--- config.mk ---
export PLATFORM = ihp-sg13g2
export DESIGN_NAME = interrupt_controller_flat
export DESIGN_NICKNAME = d
export VERILOG_FILES = /design/src/rtl/interrupt_controller_pkg.sv /design/src/rtl/interrupt_controller_if.sv /design/src/rtl/intif_prio_enc.sv /design/src/rtl/interrupt_controller.sv /design/src/flat_wrapper.sv
export SDC_FILE = /design/constraint.sdc
export NUM_CORES = 1
export LEC_CHECK = 0
export BUFFER_PORTS_ARGS = -buffer_cell sg13g2_buf_4
export CORE_MARGIN = 17
export CORE_UTILIZATION = 25
export CTS_BUF_LIST = sg13g2_buf_16
export DETAILED_ROUTE_END_ITERATION = 10
export HOLD_SLACK_MARGIN = 0.08
export PLACE_DENSITY_LB_ADDON = 0.1
export SYNTH_ARGS = -nofsm -noshare
export SYNTH_HDL_FRONTEND = slang
export SYNTH_HIERARCHICAL = 1
export SYNTH_SLANG_ARGS = --single-unit
--- constraint.sdc ---
create_clock -name clk -period 2.25 [get_ports clk]
set_clock_uncertainty 0.2 [all_clocks]
set_input_delay 0.1125 -clock clk [delete_from_list [all_inputs] [get_ports clk]]
set_output_delay 0.1125 -clock clk [all_outputs]
set_load 0.03 [all_outputs]
--- src/rtl/interrupt_controller_pkg.sv ---
// +----------------------------------------------------------------------------+
// | interrupt_controller_pkg : shared types and constants for the interrupt    |
// | front end.                                     Revision: 1.0               |
// +----------------------------------------------------------------------------+
`default_nettype none

`ifndef REG_DATA_WIDTH
`define REG_DATA_WIDTH 32
`endif

package interrupt_controller_pkg;

  localparam int REG_DATA_WIDTH = `REG_DATA_WIDTH;
  localparam int MCAUSE_IRQ_BIT = REG_DATA_WIDTH - 1;

  typedef enum logic [0:0] {
    IDLE = 1'b0,
    BUSY = 1'b1
  } intif_state_t;

  typedef enum logic [7:0] {
    IRQ_M_SOFT  = 8'd3,
    IRQ_M_TIMER = 8'd7,
    IRQ_M_EXT   = 8'd11
  } riscv_interrupt_t;

  // Slice i belongs to source i: src0=external, src1=software, src2=timer.
  localparam logic [23:0] DEFAULT_CAUSE_CODE = {IRQ_M_TIMER, IRQ_M_SOFT, IRQ_M_EXT};

endpackage

`default_nettype wire

--- src/rtl/interrupt_controller_if.sv ---
// +----------------------------------------------------------------------------+
// | interrupt_controller_if : source, csrfile and commit-side signals of the   |
// | interrupt front end.                           Revision: 1.0               |
// +----------------------------------------------------------------------------+
`default_nettype none

interface interrupt_controller_if #(
  parameter int NUM_SRC = 3
) ();
  import interrupt_controller_pkg::*;

  logic [NUM_SRC-1:0]        src_intif_req;
  logic [NUM_SRC-1:0]        intif_src_ack;
  logic [NUM_SRC-1:0]        csrf_intif_mie;
  logic                      csrf_intif_mstatus_mie;
  logic [NUM_SRC-1:0]        intif_csrf_pending;
  logic                      intif_commit_has_interrupt;
  logic [REG_DATA_WIDTH-1:0] intif_commit_mcause_data;
  logic [NUM_SRC-1:0]        intif_commit_claim;
  logic                      commit_intif_take;
  logic [NUM_SRC-1:0]        commit_intif_take_id;
  logic                      commit_intif_complete;
  logic                      intif_take_err;
  logic                      intif_in_service;
  logic [NUM_SRC-1:0]        intif_in_service_id;

  // Controller view.
  modport master (
    input  src_intif_req, csrf_intif_mie, csrf_intif_mstatus_mie,
           commit_intif_take, commit_intif_take_id, commit_intif_complete,
    output intif_src_ack, intif_csrf_pending, intif_commit_has_interrupt,
           intif_commit_mcause_data, intif_commit_claim, intif_take_err,
           intif_in_service, intif_in_service_id
  );

  // Sources / csrfile / commit view.
  modport slave (
    output src_intif_req, csrf_intif_mie, csrf_intif_mstatus_mie,
           commit_intif_take, commit_intif_take_id, commit_intif_complete,
    input  intif_src_ack, intif_csrf_pending, intif_commit_has_interrupt,
           intif_commit_mcause_data, intif_commit_claim, intif_take_err,
           intif_in_service, intif_in_service_id
  );

endinterface

`default_nettype wire

--- src/rtl/intif_prio_enc.sv ---
// +----------------------------------------------------------------------------+
// | intif_prio_enc : lowest-index-wins one-hot priority encoder with binary    |
// | index output.                                  Revision: 1.0               |
// +----------------------------------------------------------------------------+
`default_nettype none

module intif_prio_enc #(
  parameter int N     = 3,
  parameter int IDX_W = (N > 1) ? $clog2(N) : 1
) (
  input  logic [N-1:0]     req,
  output logic [N-1:0]     onehot,
  output logic [IDX_W-1:0] idx,
  output logic             valid
);

  // Scan from the top so the lowest set index is the last one written.
  always_comb begin
    onehot = '0;
    idx    = '0;
    for (int i = N - 1; i >= 0; i--) begin
      if (req[i]) begin
        onehot    = '0;
        onehot[i] = 1'b1;
        idx       = IDX_W'(i);
      end
    end
  end

  assign valid = |req;

endmodule

`default_nettype wire

--- src/rtl/interrupt_controller.sv ---
// +----------------------------------------------------------------------------+
// | interrupt_controller : level/edge pending latch, fixed-priority selection  |
// | and take/complete tracking. Optional INTIF_REQ_SYNC_EN adds a 2-flop       |
// | request synchroniser.                          Revision: 1.0               |
// +----------------------------------------------------------------------------+
`default_nettype none

module interrupt_controller
  import interrupt_controller_pkg::*;
#(
  parameter int                     NUM_SRC    = 3,
  parameter logic [NUM_SRC-1:0]     EDGE_MASK  = '0,
  parameter logic [NUM_SRC*8-1:0]   CAUSE_CODE = DEFAULT_CAUSE_CODE
) (
  input  logic                   clk,
  input  logic                   rst_n,
  interrupt_controller_if.master intif
);

  localparam int         IDX_W   = (NUM_SRC > 1) ? $clog2(NUM_SRC) : 1;
  localparam logic [0:0] ST_IDLE = IDLE;
  localparam logic [0:0] ST_BUSY = BUSY;

  logic [NUM_SRC-1:0]        req_s;
  logic [NUM_SRC-1:0]        req_prev_q, req_prev_d;
  logic [NUM_SRC-1:0]        pending_q, pending_d;
  logic [0:0]                state_q, state_d;
  logic [NUM_SRC-1:0]        in_service_id_q, in_service_id_d;
  logic [NUM_SRC-1:0]        ack_q, ack_d;
  logic                      take_err_q, take_err_d;

  logic [NUM_SRC-1:0]        eligible;
  logic [NUM_SRC-1:0]        claim;
  logic [IDX_W-1:0]          sel_idx;
  logic                      sel_valid;
  logic [REG_DATA_WIDTH-1:0] mcause;
  logic                      take_onehot;
  logic                      take_accept;
  logic [NUM_SRC-1:0]        take_clr;

`ifdef INTIF_REQ_SYNC_EN
  logic [NUM_SRC-1:0] sync1_q, sync2_q;

  always_ff @(posedge clk or negedge rst_n) begin
    if (!rst_n) begin
      sync1_q <= '0;
      sync2_q <= '0;
    end else begin
      sync1_q <= intif.src_intif_req;
      sync2_q <= sync1_q;
    end
  end

  assign req_s = sync2_q;
`else
  assign req_s = intif.src_intif_req;
`endif

  // Nothing is claimable while an interrupt is in service.
  assign eligible = pending_q
                  & intif.csrf_intif_mie
                  & {NUM_SRC{intif.csrf_intif_mstatus_mie}}
                  & {NUM_SRC{state_q == ST_IDLE}};

  intif_prio_enc #(
    .N     (NUM_SRC),
    .IDX_W (IDX_W)
  ) u_prio_enc (
    .req    (eligible),
    .onehot (claim),
    .idx    (sel_idx),
    .valid  (sel_valid)
  );

  always_comb begin
    mcause = '0;
    if (sel_valid) begin
      mcause[MCAUSE_IRQ_BIT] = 1'b1;
      mcause[7:0]            = CAUSE_CODE[int'(sel_idx)*8 +: 8];
    end
  end

  // A take must name exactly the source being claimed right now.
  assign take_onehot = (intif.commit_intif_take_id != '0) &&
                       ((intif.commit_intif_take_id &
                         (intif.commit_intif_take_id - NUM_SRC'(1))) == '0);
  assign take_accept = intif.commit_intif_take && take_onehot &&
                       (intif.commit_intif_take_id == claim);
  assign take_clr    = take_accept ? intif.commit_intif_take_id : '0;

  always_comb begin
    req_prev_d = req_s;
    pending_d  = '0;
    for (int i = 0; i < NUM_SRC; i++) begin
      if (EDGE_MASK[i]) begin
        // New edge beats a same-cycle clear so the event is not lost.
        pending_d[i] = (req_s[i] & ~req_prev_q[i]) | (pending_q[i] & ~take_clr[i]);
      end else begin
        pending_d[i] = req_s[i];
      end
    end
  end

  always_comb begin
    state_d         = state_q;
    in_service_id_d = in_service_id_q;
    if ((state_q == ST_BUSY) && intif.commit_intif_complete) begin
      state_d         = ST_IDLE;
      in_service_id_d = '0;
    end
    if (take_accept) begin
      state_d         = ST_BUSY;
      in_service_id_d = intif.commit_intif_take_id;
    end
    ack_d      = take_clr;
    take_err_d = intif.commit_intif_take && !take_accept;
  end

  always_ff @(posedge clk or negedge rst_n) begin
    if (!rst_n) begin
      req_prev_q      <= '0;
      pending_q       <= '0;
      state_q         <= ST_IDLE;
      in_service_id_q <= '0;
      ack_q           <= '0;
      take_err_q      <= 1'b0;
    end else begin
      req_prev_q      <= req_prev_d;
      pending_q       <= pending_d;
      state_q         <= state_d;
      in_service_id_q <= in_service_id_d;
      ack_q           <= ack_d;
      take_err_q      <= take_err_d;
    end
  end

  assign intif.intif_src_ack              = ack_q;
  assign intif.intif_csrf_pending         = pending_q;
  assign intif.intif_commit_has_interrupt = sel_valid;
  assign intif.intif_commit_mcause_data   = mcause;
  assign intif.intif_commit_claim         = claim;
  assign intif.intif_take_err             = take_err_q;
  assign intif.intif_in_service           = (state_q == ST_BUSY);
  assign intif.intif_in_service_id        = in_service_id_q;

endmodule

`default_nettype wire

--- src/flat_wrapper.sv ---
// flat-port wrapper written by rule: the top's interface ports become plain ports
module interrupt_controller_flat import interrupt_controller_pkg::*;
#(
  parameter int                     NUM_SRC    = 3,
  parameter logic [NUM_SRC-1:0]     EDGE_MASK  = '0,
  parameter logic [NUM_SRC*8-1:0]   CAUSE_CODE = DEFAULT_CAUSE_CODE
)
  (clk, rst_n, intif_src_intif_req, intif_csrf_intif_mie, intif_csrf_intif_mstatus_mie, intif_commit_intif_take, intif_commit_intif_take_id, intif_commit_intif_complete, intif_intif_src_ack, intif_intif_csrf_pending, intif_intif_commit_has_interrupt, intif_intif_commit_mcause_data, intif_intif_commit_claim, intif_intif_take_err, intif_intif_in_service, intif_intif_in_service_id);
  interrupt_controller_if #(.NUM_SRC(NUM_SRC)) intif_i ();
  input  logic clk;
  input  logic rst_n;
  input wire logic [$bits(intif_i.src_intif_req)-1:0] intif_src_intif_req;
  input wire logic [$bits(intif_i.csrf_intif_mie)-1:0] intif_csrf_intif_mie;
  input wire logic [$bits(intif_i.csrf_intif_mstatus_mie)-1:0] intif_csrf_intif_mstatus_mie;
  input wire logic [$bits(intif_i.commit_intif_take)-1:0] intif_commit_intif_take;
  input wire logic [$bits(intif_i.commit_intif_take_id)-1:0] intif_commit_intif_take_id;
  input wire logic [$bits(intif_i.commit_intif_complete)-1:0] intif_commit_intif_complete;
  output wire logic [$bits(intif_i.intif_src_ack)-1:0] intif_intif_src_ack;
  output wire logic [$bits(intif_i.intif_csrf_pending)-1:0] intif_intif_csrf_pending;
  output wire logic [$bits(intif_i.intif_commit_has_interrupt)-1:0] intif_intif_commit_has_interrupt;
  output wire logic [$bits(intif_i.intif_commit_mcause_data)-1:0] intif_intif_commit_mcause_data;
  output wire logic [$bits(intif_i.intif_commit_claim)-1:0] intif_intif_commit_claim;
  output wire logic [$bits(intif_i.intif_take_err)-1:0] intif_intif_take_err;
  output wire logic [$bits(intif_i.intif_in_service)-1:0] intif_intif_in_service;
  output wire logic [$bits(intif_i.intif_in_service_id)-1:0] intif_intif_in_service_id;
  assign intif_i.src_intif_req = intif_src_intif_req;
  assign intif_i.csrf_intif_mie = intif_csrf_intif_mie;
  assign intif_i.csrf_intif_mstatus_mie = intif_csrf_intif_mstatus_mie;
  assign intif_i.commit_intif_take = intif_commit_intif_take;
  assign intif_i.commit_intif_take_id = intif_commit_intif_take_id;
  assign intif_i.commit_intif_complete = intif_commit_intif_complete;
  assign intif_intif_src_ack = intif_i.intif_src_ack;
  assign intif_intif_csrf_pending = intif_i.intif_csrf_pending;
  assign intif_intif_commit_has_interrupt = intif_i.intif_commit_has_interrupt;
  assign intif_intif_commit_mcause_data = intif_i.intif_commit_mcause_data;
  assign intif_intif_commit_claim = intif_i.intif_commit_claim;
  assign intif_intif_take_err = intif_i.intif_take_err;
  assign intif_intif_in_service = intif_i.intif_in_service;
  assign intif_intif_in_service_id = intif_i.intif_in_service_id;
  interrupt_controller #(.NUM_SRC(NUM_SRC), .EDGE_MASK(EDGE_MASK), .CAUSE_CODE(CAUSE_CODE)) u_core (.clk(clk), .rst_n(rst_n), .intif(intif_i));
endmodule
==> results of run 1 <==
[cell type report]
cell class | instances | area [µm²] | area share, %
Timing Repair Buffer | 45 | 666 | 33.8
Inverter | 4 | 21.8 | 1.10
Multi-Input combinational cell | 42 | 406 | 20.6
Sequential cell | 11 | 539 | 27.3
Clock inverter | 1 | 5.44 | 0.276
Clock buffer | 3 | 136 | 6.91
Tie cell | 27 | 196 | 9.94
[per-stage QoR]
step           utilization [%]  std cells  setup WS (ns)  hold WS (ns)
2_1_floorplan                -        116          0.606       -0.0553
3_3_place_gp              37.1        118          0.662       0.00440
6_report                  44.4        133          0.337        0.0840
3_5_place_dp              37.1        118          0.617       0.00434
5_1_grt                   44.4        133          0.154        0.0958
4_1_cts                   44.4        133          0.317        0.0845
[cells in the final DEF, fill, tap and decap left out]
| cell type | instances |
|---|---|
| nor3_1 | 3 |
| buf_4 | 33 |
| a22oi_1 | 1 |
| nor2_1 | 6 |
| dfrbpq_1 | 11 |
| nand2_1 | 5 |
| nor4_2 | 1 |
| nor2_2 | 2 |
| a21oi_1 | 1 |
| a21o_1 | 2 |
| tielo | 27 |
| or3_1 | 1 |
| inv_1 | 5 |
| dlygate4sd3_1 | 11 |
| nand2b_1 | 2 |
| buf_1 | 1 |
| and2_1 | 3 |
| and3_1 | 3 |
| nor2b_1 | 4 |
| and4_1 | 1 |
| buf_16 | 3 |
| o21ai_1 | 3 |
| nand3_1 | 4 |
[worst paths after layout]
path	end	cells after the start
max in group asynchronous	u_core/intif.intif_in_service_id[0]	3
worst min-delay path	u_core/intif.intif_in_service	3
min in group asynchronous	u_core/intif.intif_csrf_pending[0]	2
worst max-delay path	u_core/intif.intif_in_service_id[1]	9
worst min register to register	u_core/intif.intif_in_service_id[2]	3
worst max register to register	u_core/intif.intif_in_service_id[1]	9
[routing by layer]
layer,GRT usage (%),up-vias
Metal4,0,0
Metal3,6.80,0
Metal5,0,-
Metal2,9.48,225
Metal1,-,328
[tightest hold or removal path, stage by stage]
cell	delay [ns]
buf_4	0.07
nor4_2	0.04
or3_1	0.14
[cell families (layout without fill, tap and decap cells)]
kind of cell    Yosys count  in the layout  synth area share (%)
buf+inv                  36             53                  21.1
simple gates             35             35                  27.7
flops                    11             11                  44.7
compound gates            7              7                  6.01
other cells               1             27                 0.602
[sequential cells by signal, indices dropped and copies added, names as in the netlist]
| signal | count |
|---|---|
| u_core/intif.intif_csrf_pending | 3 |
| u_core/intif.intif_in_service_id | 3 |
| u_core/intif.intif_src_ack | 3 |
| u_core/intif.intif_in_service | 1 |
| u_core/intif.intif_take_err | 1 |
[report_power, final]
group	switching, W	internal (W)	total, W
clock	0.0000610	0.000195	0.000256
sequential	0.00000321	0.000270	0.000273
combinational	0.0000709	0.0000497	0.000121
==> results.cfg, run 1 <==
[clocking]
cts_resized = 0
clock_latency_ns = 0.12
cts_buffers = 3
htree_levels = 1
cts_buffer_depth = 2
cts_sinks = 11
cts_root_buffer = buf_16
postCtsHoldBufs = 11
postCtsSetupRepairBufs = 0
path_clk_slew_ns = 0.02
cts_tree = built

[die]
die-area_um2 = 10700
io_pins = 61
die_x_um = 103
core_area_um2 = 4440
well_tap_count = 0
rows = 17
start_util_pct = 27.2
die_h_um = 103

[finish]
design_area_um2 = 1970
fin_nets = 148
fillers = 268
antenna_cells = 0
drive_gt1_share_pct = 29.3
area_delta_synth_final_pct = 63.3

[global_route]
antenna_found_initial = 0
grt.overflow.total = 0
grt_pass1_wl_um = 4490
globalRouteTotalUtil_pct = 3.99
grt_max_degree = 9
grt_pass1_vias = 638

[worst_setup_path]
path_cells = nor2b_1 > and3_1 > nor2_2 > and2_1 > and2_1 > a22oi_1 > nor4_2 > o21ai_1 > dlygate4sd3_1
cp-start-kind = flop
worstReg2RegStart = u_core/intif.intif_in_service
cp.required_ns = 2.05
crit_type = flop to flop
timing.reg2reg.setup_slack_ns = 0.34
cp_common_cell = and2_1
worst-path-max-fanout = 7
crit_arrival_ns = 1.72
crit_family = simple AND/OR/NAND/NOR gates
end_kind = flop
setup.worst_path.start = u_core/intif.intif_in_service
cp_slowest_cell = dlygate4sd3_1
max_stage_delay_ns = 0.37
cp.buffers_inverters = 1

[timing]
tns_ns = 0
max_clock_freq_ghz = 0.523
finalHoldViolCount = 0
tightest_slew_ns = 0.297
grt_setup_unrepaired = no
setup_viol = 0
slew_headroom_pct = 88.2
timing.final.crit_period_ns = 1.91
slew_viol_final = 0
finalCritPeriodShare_pct = 85.0
fanout_violations = 0

[synth]
synth_area_leaders = dfrbpq_1 (45%), buf_1 (19%), nor2_1 (3.6%)
synth_commonest_cells = buf_1 (32), dfrbpq_1 (11), nor2_1 (6)
ys.flop_type = dfrbpq_1
ys_seq_area_share_pct = 44.7
yosys_register_bits = 11
synth.avg_cell_area_um2 = 13.4
synth.cell_area_um2 = 1210
synth.most_common_cell = buf_1
synth_area_leader_cell = dfrbpq_1
synth_top_area_share_pct = 44.7
yosys_warnings = 5
synthesis.instances = 90
yosysUniqueCellTypes = 20

[place]
routabilityCongestion = 0.537
portBuffers = 33
placed_area_um2 = 1650

[detailed_routing]
routed_wl_um = 3030
remaining_drc_errors = 0
metal4_length_um = 0
metal2Wirelength_um = 1590
antenna_left = 0
vias = 553
maxUsedRoutingLayer = Metal3
wl_per_cell_um = 22.8
route.metal3.wl_um = 1440
drtPass1Iterations = 3
drt_iter0_drc = 56
via_per_inst = 4.16

[power_and_ir_drop]
power_density_nw_per_um2 = 330
ir_worst_vdd_uv = 2860
power_w = 0.000650
p_leak_nw = 172

[run]
cap_violations = 0

[min_path]
hp-class = input port to flop
hp-start = intif_commit_intif_take_id[1]

[outcome]
status = finished, final reports clean
Note: power is estimated with default switching activity, not from simulation.
==> run 2: changes to the inputs <==
Settings changed: ABC_AREA from default to 1.
==> results.cfg, run 2 <==
[power_and_ir_drop]
swShare_pct = 21.8
p_leak_nw = 169
power_density_nw_per_um2 = 360
p_int_w = 0.000537
pwr-share-comb_pct = 20.3
ir_worst_vdd_uv = 1040
power_switching_w = 0.000150
p_clk_share_pct = 37.2
seq_power_share_pct = 42.5

[outcome]
status = finished, final reports clean

[place]
portBuffers = 33
placed_area_um2 = 1600
pre_cts_ws_ns = 0.658
place_inst = 117
routabilityCongestion = 0.547
place.detailed.hpwl_um = 2500

[global_route]
grt.overflow.total = 0
grt_use_metal2_pct = 10.4
antenna_found_initial = 0
use_metal4_pct = 0
grt_pass1_vias = 677
grt_use_metal3_pct = 6.75
grt_pass1_wl_um = 4700
globalRouteTotalUtil_pct = 4.17
grt_max_degree = 9
grt-busiest-layer = Metal2

[die]
well_tap_count = 0
core_area_um2 = 4350
die_x_um = 102
die_h_um = 102
die-area_um2 = 10400
io_pins = 61
rows = 17
start_util_pct = 26.7

[clocking]
cts_root_buffer = buf_16
path_clk_slew_ns = 0.02
htree_levels = 1
postCtsSetupRepairBufs = 0
cts_buffer_depth = 2
postCtsHoldBufs = 10
cts_resized = 0
cts_sinks = 11
clock_latency_ns = 0.12
cts_buffers = 3
cts_tree = built

[timing]
slew_headroom_pct = 86.7
grt_setup_unrepaired = no
finalCritPeriodShare_pct = 84.9
tightest_slew_ns = 0.333
timing.final.crit_period_ns = 1.91
slew_viol_final = 0
setup_viol = 0
fanout_violations = 0
tns_ns = 0
finalHoldViolCount = 0
max_clock_freq_ghz = 0.524
final.setup.worst_slack_ns = 0.341

[worst_setup_path]
cp-start-kind = flop
max_stage_delay_ns = 0.38
cp.required_ns = 2.05
crit_type = flop to flop
cp_slowest_cell = dlygate4sd3_1
worst-path-max-fanout = 6
cp.buffers_inverters = 2
path_cells = inv_1 > nand2_1 > nor2_1 > nor3_2 > nand2b_1 > a21oi_1 > nand2_1 > nand2_2 > nand2_2 > o21ai_1 > dlygate4sd3_1
worstReg2RegStart = u_core/intif.intif_in_service
end_kind = flop
setup.worst_path.start = u_core/intif.intif_in_service
crit_family = simple AND/OR/NAND/NOR gates
crit_arrival_ns = 1.71

[detailed_routing]
remaining_drc_errors = 0
vias = 563
antenna_left = 0
drtPass1Iterations = 2
drt_iter0_drc = 15
via_per_inst = 4.30
routed_wl_um = 2920
wl_per_cell_um = 22.3

[finish]
stdcell_count = 131
final_cell_mix = buf_4 (33), tielo (27), nand2_1 (11), dfrbpq_1 (11), dlygate4sd3_1 (10)
fillers = 269
antenna_cells = 0
design_area_um2 = 1910
area_delta_synth_final_pct = 64.5
drive_gt1_share_pct = 35.1
fin_nets = 146
layout_commonest_cell = buf_4

[synth]
synth.avg_cell_area_um2 = 13.0
synthesis.instances = 89
ys.flop_type = dfrbpq_1
ys_seq_area_share_pct = 46.5
yosysUniqueCellTypes = 19
yosys_register_bits = 11
synth.most_common_cell = buf_1
synth.cell_area_um2 = 1160
synth_top_area_share_pct = 46.5
yosys_warnings = 5
synth_area_leader_cell = dfrbpq_1
synth_commonest_cells = buf_1 (32), dfrbpq_1 (11), nand2_1 (11)
synth_area_leaders = dfrbpq_1 (46%), buf_1 (20%), nand2_1 (6.9%)

[run]
cap_violations = 0

[min_path]
hp-start = u_core/intif.intif_in_service_id[1]
hp-class = flop to flop
-- run 2: cell types whose count changed in the layout (fill, tap and decap cells not counted), moves of 2 or more --
| cell | delta |
|---|---|
| nand2_1 | +6 |
| and2_1 | -3 |
| and3_1 | -3 |
| nand2_2 | +3 |
| nor2_1 | -3 |
| nor2b_1 | -3 |
| a21o_1 | -2 |
| inv_1 | +2 |
| inv_2 | +2 |
| nand3_1 | +2 |
| o21ai_1 | -2 |
-- run 2: power by group through the flow --
stage          Clock [W]  Sequential, W  Combinational [W]
2_1_floorplan          0       0.000309          0.0000667
3_3_place_gp           0       0.000294           0.000127
3_5_place_dp           0       0.000294           0.000128
4_1_cts         0.000259       0.000293           0.000139
5_1_grt         0.000269       0.000294           0.000150
6_report        0.000256       0.000292           0.000139
-- run 2: per-layer routing --
layer	vias to the layer above	routed length, µm
Metal1	310	-
Metal2	253	1520
Metal4	0	0
Metal5	-	0
Metal3	0	1400
-- run 2: logic make-up (layout without fill, tap and decap cells) --
| kind of cell | after synthesis | count (layout) | share of synthesized area, % |
|---|---|---|---|
| buffers and inverters | 40 | 56 | 24.1 |
| flip-flops | 11 | 11 | 46.5 |
| AO/OA/AOI/OAI | 3 | 3 | 2.35 |
| other | 1 | 27 | 0.626 |
| AND/OR/NAND/NOR | 34 | 34 | 26.4 |
-- run 2: final timing paths --
path	slack (ns)	cells past startpoint	to
max in group asynchronous	1.20	3	u_core/intif.intif_src_ack[2]
hold reg to reg	0.09	2	u_core/intif.intif_in_service_id[1]
setup reg to reg	0.34	11	u_core/intif.intif_in_service
hold / removal	0.09	2	u_core/intif.intif_in_service_id[1]
min in group asynchronous	0.36	2	u_core/intif.intif_csrf_pending[0]
setup / recovery	0.34	11	u_core/intif.intif_in_service
-- run 2: final cells by class --
| type | count | area, µm² | area share, % |
|---|---|---|---|
| Multi-Input combinational cell | 37 | 334 | 17.5 |
| Clock inverter | 1 | 5.44 | 0.285 |
| Inverter | 8 | 47.2 | 2.47 |
| Sequential cell | 11 | 539 | 28.3 |
| Tie cell | 27 | 196 | 10.3 |
| Timing Repair Buffer | 44 | 650 | 34.1 |
| Clock buffer | 3 | 136 | 7.14 |
-- run 2: stage by stage --
step           utilization, %  hold slack, ns  total power, W
2_1_floorplan               -         -0.0553        0.000376
3_3_place_gp             36.8         0.00446        0.000422
3_5_place_dp             36.8         0.00521        0.000422
4_1_cts                  43.8           0.101        0.000691
5_1_grt                  43.8           0.128        0.000713
6_report                 43.8          0.0927        0.000687
-- run 2: tightest hold or removal path, stage by stage, from the launching register on --
cell and delay (ns):
dfrbpq_1 0.17, nand3_1 0.04, nand2_1 0.04
==> run 3: changes to the inputs <==
Settings changed: ABC_AREA 1 to 0.
Clock period 2.25 ns to 1.6 ns, I/O delays scaled along.
==> results.cfg, run 3 (synthesis results as in run 1) <==
[worst_setup_path]
cp-start-kind = flop
max_stage_delay_ns = 0.19
cp.required_ns = 1.32
reg2reg_to = u_core/intif.intif_in_service_id[0]
cp_common_cell = buf_1
crit_arrival_ns = 1.15
timing.reg2reg.setup_slack_ns = 0.18
worst-path-max-fanout = 5
worstRegToRegCells = 8
end_kind = primary output
crit_type = flop to primary output
cp_slowest_cell = dfrbpq_1
cp.buffers_inverters = 3
crit_family = buffers and inverters
worstReg2RegStart = u_core/intif.intif_in_service
path_cells = nor2b_2 > and3_1 > buf_1 > nor2b_1 > buf_1 > a21oi_1 > buf_4

[min_path]
hold_path_depth = 2
hp-class = flop to flop
holdPathEnd = u_core/intif.intif_in_service_id[1]
hp-start = u_core/intif.intif_in_service_id[1]

[timing]
tns_ns = 0
finalCritPeriodShare_pct = 89.3
setup_viol = 0
holdWs_ns = 0.0978
max_clock_freq_ghz = 0.700
final.setup.worst_slack_ns = 0.172
fanout_violations = 0
grt_setup_unrepaired = no
timing.final.crit_period_ns = 1.43
slew_headroom_pct = 92.0
finalHoldViolCount = 0
slew_viol_final = 0
tightest_slew_ns = 0.200

[clocking]
cts_sinks = 11
path_clk_slew_ns = 0.02
cts_tree = built
cts_buffer_depth = 2
cts_root_buffer = buf_16
clock_latency_ns = 0.12
cts_buffers = 3
htree_levels = 1

[finish]
layout_commonest_cell = buf_4
fillers = 283
drive_gt1_share_pct = 30.1
final_cell_mix = buf_4 (33), tielo (27), dfrbpq_1 (11)
area_delta_synth_final_pct = 64.1
fin_nets = 151
antenna_cells = 0

[detailed_routing]
drt_iter0_drc = 26
routed_wl_um = 3180
wl_per_cell_um = 23.4
route.metal3.wl_um = 1530
antenna_left = 0
drtPass1Iterations = 3
remaining_drc_errors = 0
via_per_inst = 4.38
metal4_length_um = 0
metal2Wirelength_um = 1650
vias = 596

[place]
portBuffers = 33
place.detailed.hpwl_um = 2800
pre_cts_ws_ns = 0.114
routabilityCongestion = 0.544

[die]
start_util_pct = 27.2
die_h_um = 103
well_tap_count = 0
die-area_um2 = 10700
io_pins = 61
die_x_um = 103
core_area_um2 = 4440
rows = 17

[global_route]
globalRouteTotalUtil_pct = 4.06
grt_pass1_wl_um = 4620
antenna_found_initial = 0
grt_max_degree = 8
grt_pass1_vias = 671
grt.overflow.total = 0

[power_and_ir_drop]
power_density_nw_per_um2 = 460
p_leak_nw = 168
ir_worst_vdd_uv = 2110

[outcome]
status = finished, final reports clean

[run]
cap_violations = 0
[run 3: what timing repair did]
action                                  in CTS  in global routing
setup buffers                                0                  1
hold buffers                                 9                  0
endpoints found under the hold margin       15                  0
gates resized for setup                      0                  1
endpoints found under the setup margin       0                  2
[run 3: power by group]
group,switching (W),internal (W),total [W]
logic,0.000102,0.0000668,0.000169
clock network,0.0000846,0.000274,0.000359
registers,0.00000476,0.000379,0.000384
[run 3: layout make-up]
cell class | instances | area [µm²] | share of cell area, %
tie | 27 | 196 | 9.90
timing repair buffer | 48 | 671 | 33.9
inverter | 4 | 21.8 | 1.10
multi-input combinational | 42 | 410 | 20.7
sequential | 11 | 539 | 27.2
clock inverter | 1 | 5.44 | 0.275
clock buffer | 3 | 136 | 6.87
[run 3: how the worst max path moves through the flow]
stage	startpoint	end	slack (ns)	depth (start not counted)
global placement	u_core/intif.intif_in_service	u_core/intif.intif_in_service_id[2]	0.15	8
finish	u_core/intif.intif_in_service	intif_intif_commit_mcause_data[0]	0.17	7
detailed placement	u_core/intif.intif_in_service	u_core/intif.intif_take_err	0.11	9
CTS	u_core/intif.intif_in_service	u_core/intif.intif_take_err	0.1	9
global route	u_core/intif.intif_in_service	intif_intif_commit_mcause_data[2]	0.06	7
floorplan	u_core/intif.intif_in_service	u_core/intif.intif_in_service_id[0]	0.01	9
[run 3: tightest hold or removal path: stages (launching register included)]
cell,delay [ns]
dfrbpq_1,0.18
nand2_1,0.04
o21ai_1,0.05
[run 3: routing by layer]
metal / GRT usage [%] / vias up / part of all wire, %
Metal2: 9.80 / 263 / 52
Metal5: 0 / - / 0
Metal4: 0 / 0 / 0
Metal3: 6.80 / 0 / 48
Metal1: - / 333 / -
[run 3: stage by stage]
step	util, %	power, W	cell area, µm²	instances
final	44.6	0.000912	1980	136
after global routing	44.6	0.000945	1980	136
after CTS	44.3	0.000916	1970	135
after detailed placement	37.8	0.000539	1680	122
after global placement	37.8	0.000538	1680	122
after floorplan	-	0.000489	1400	116
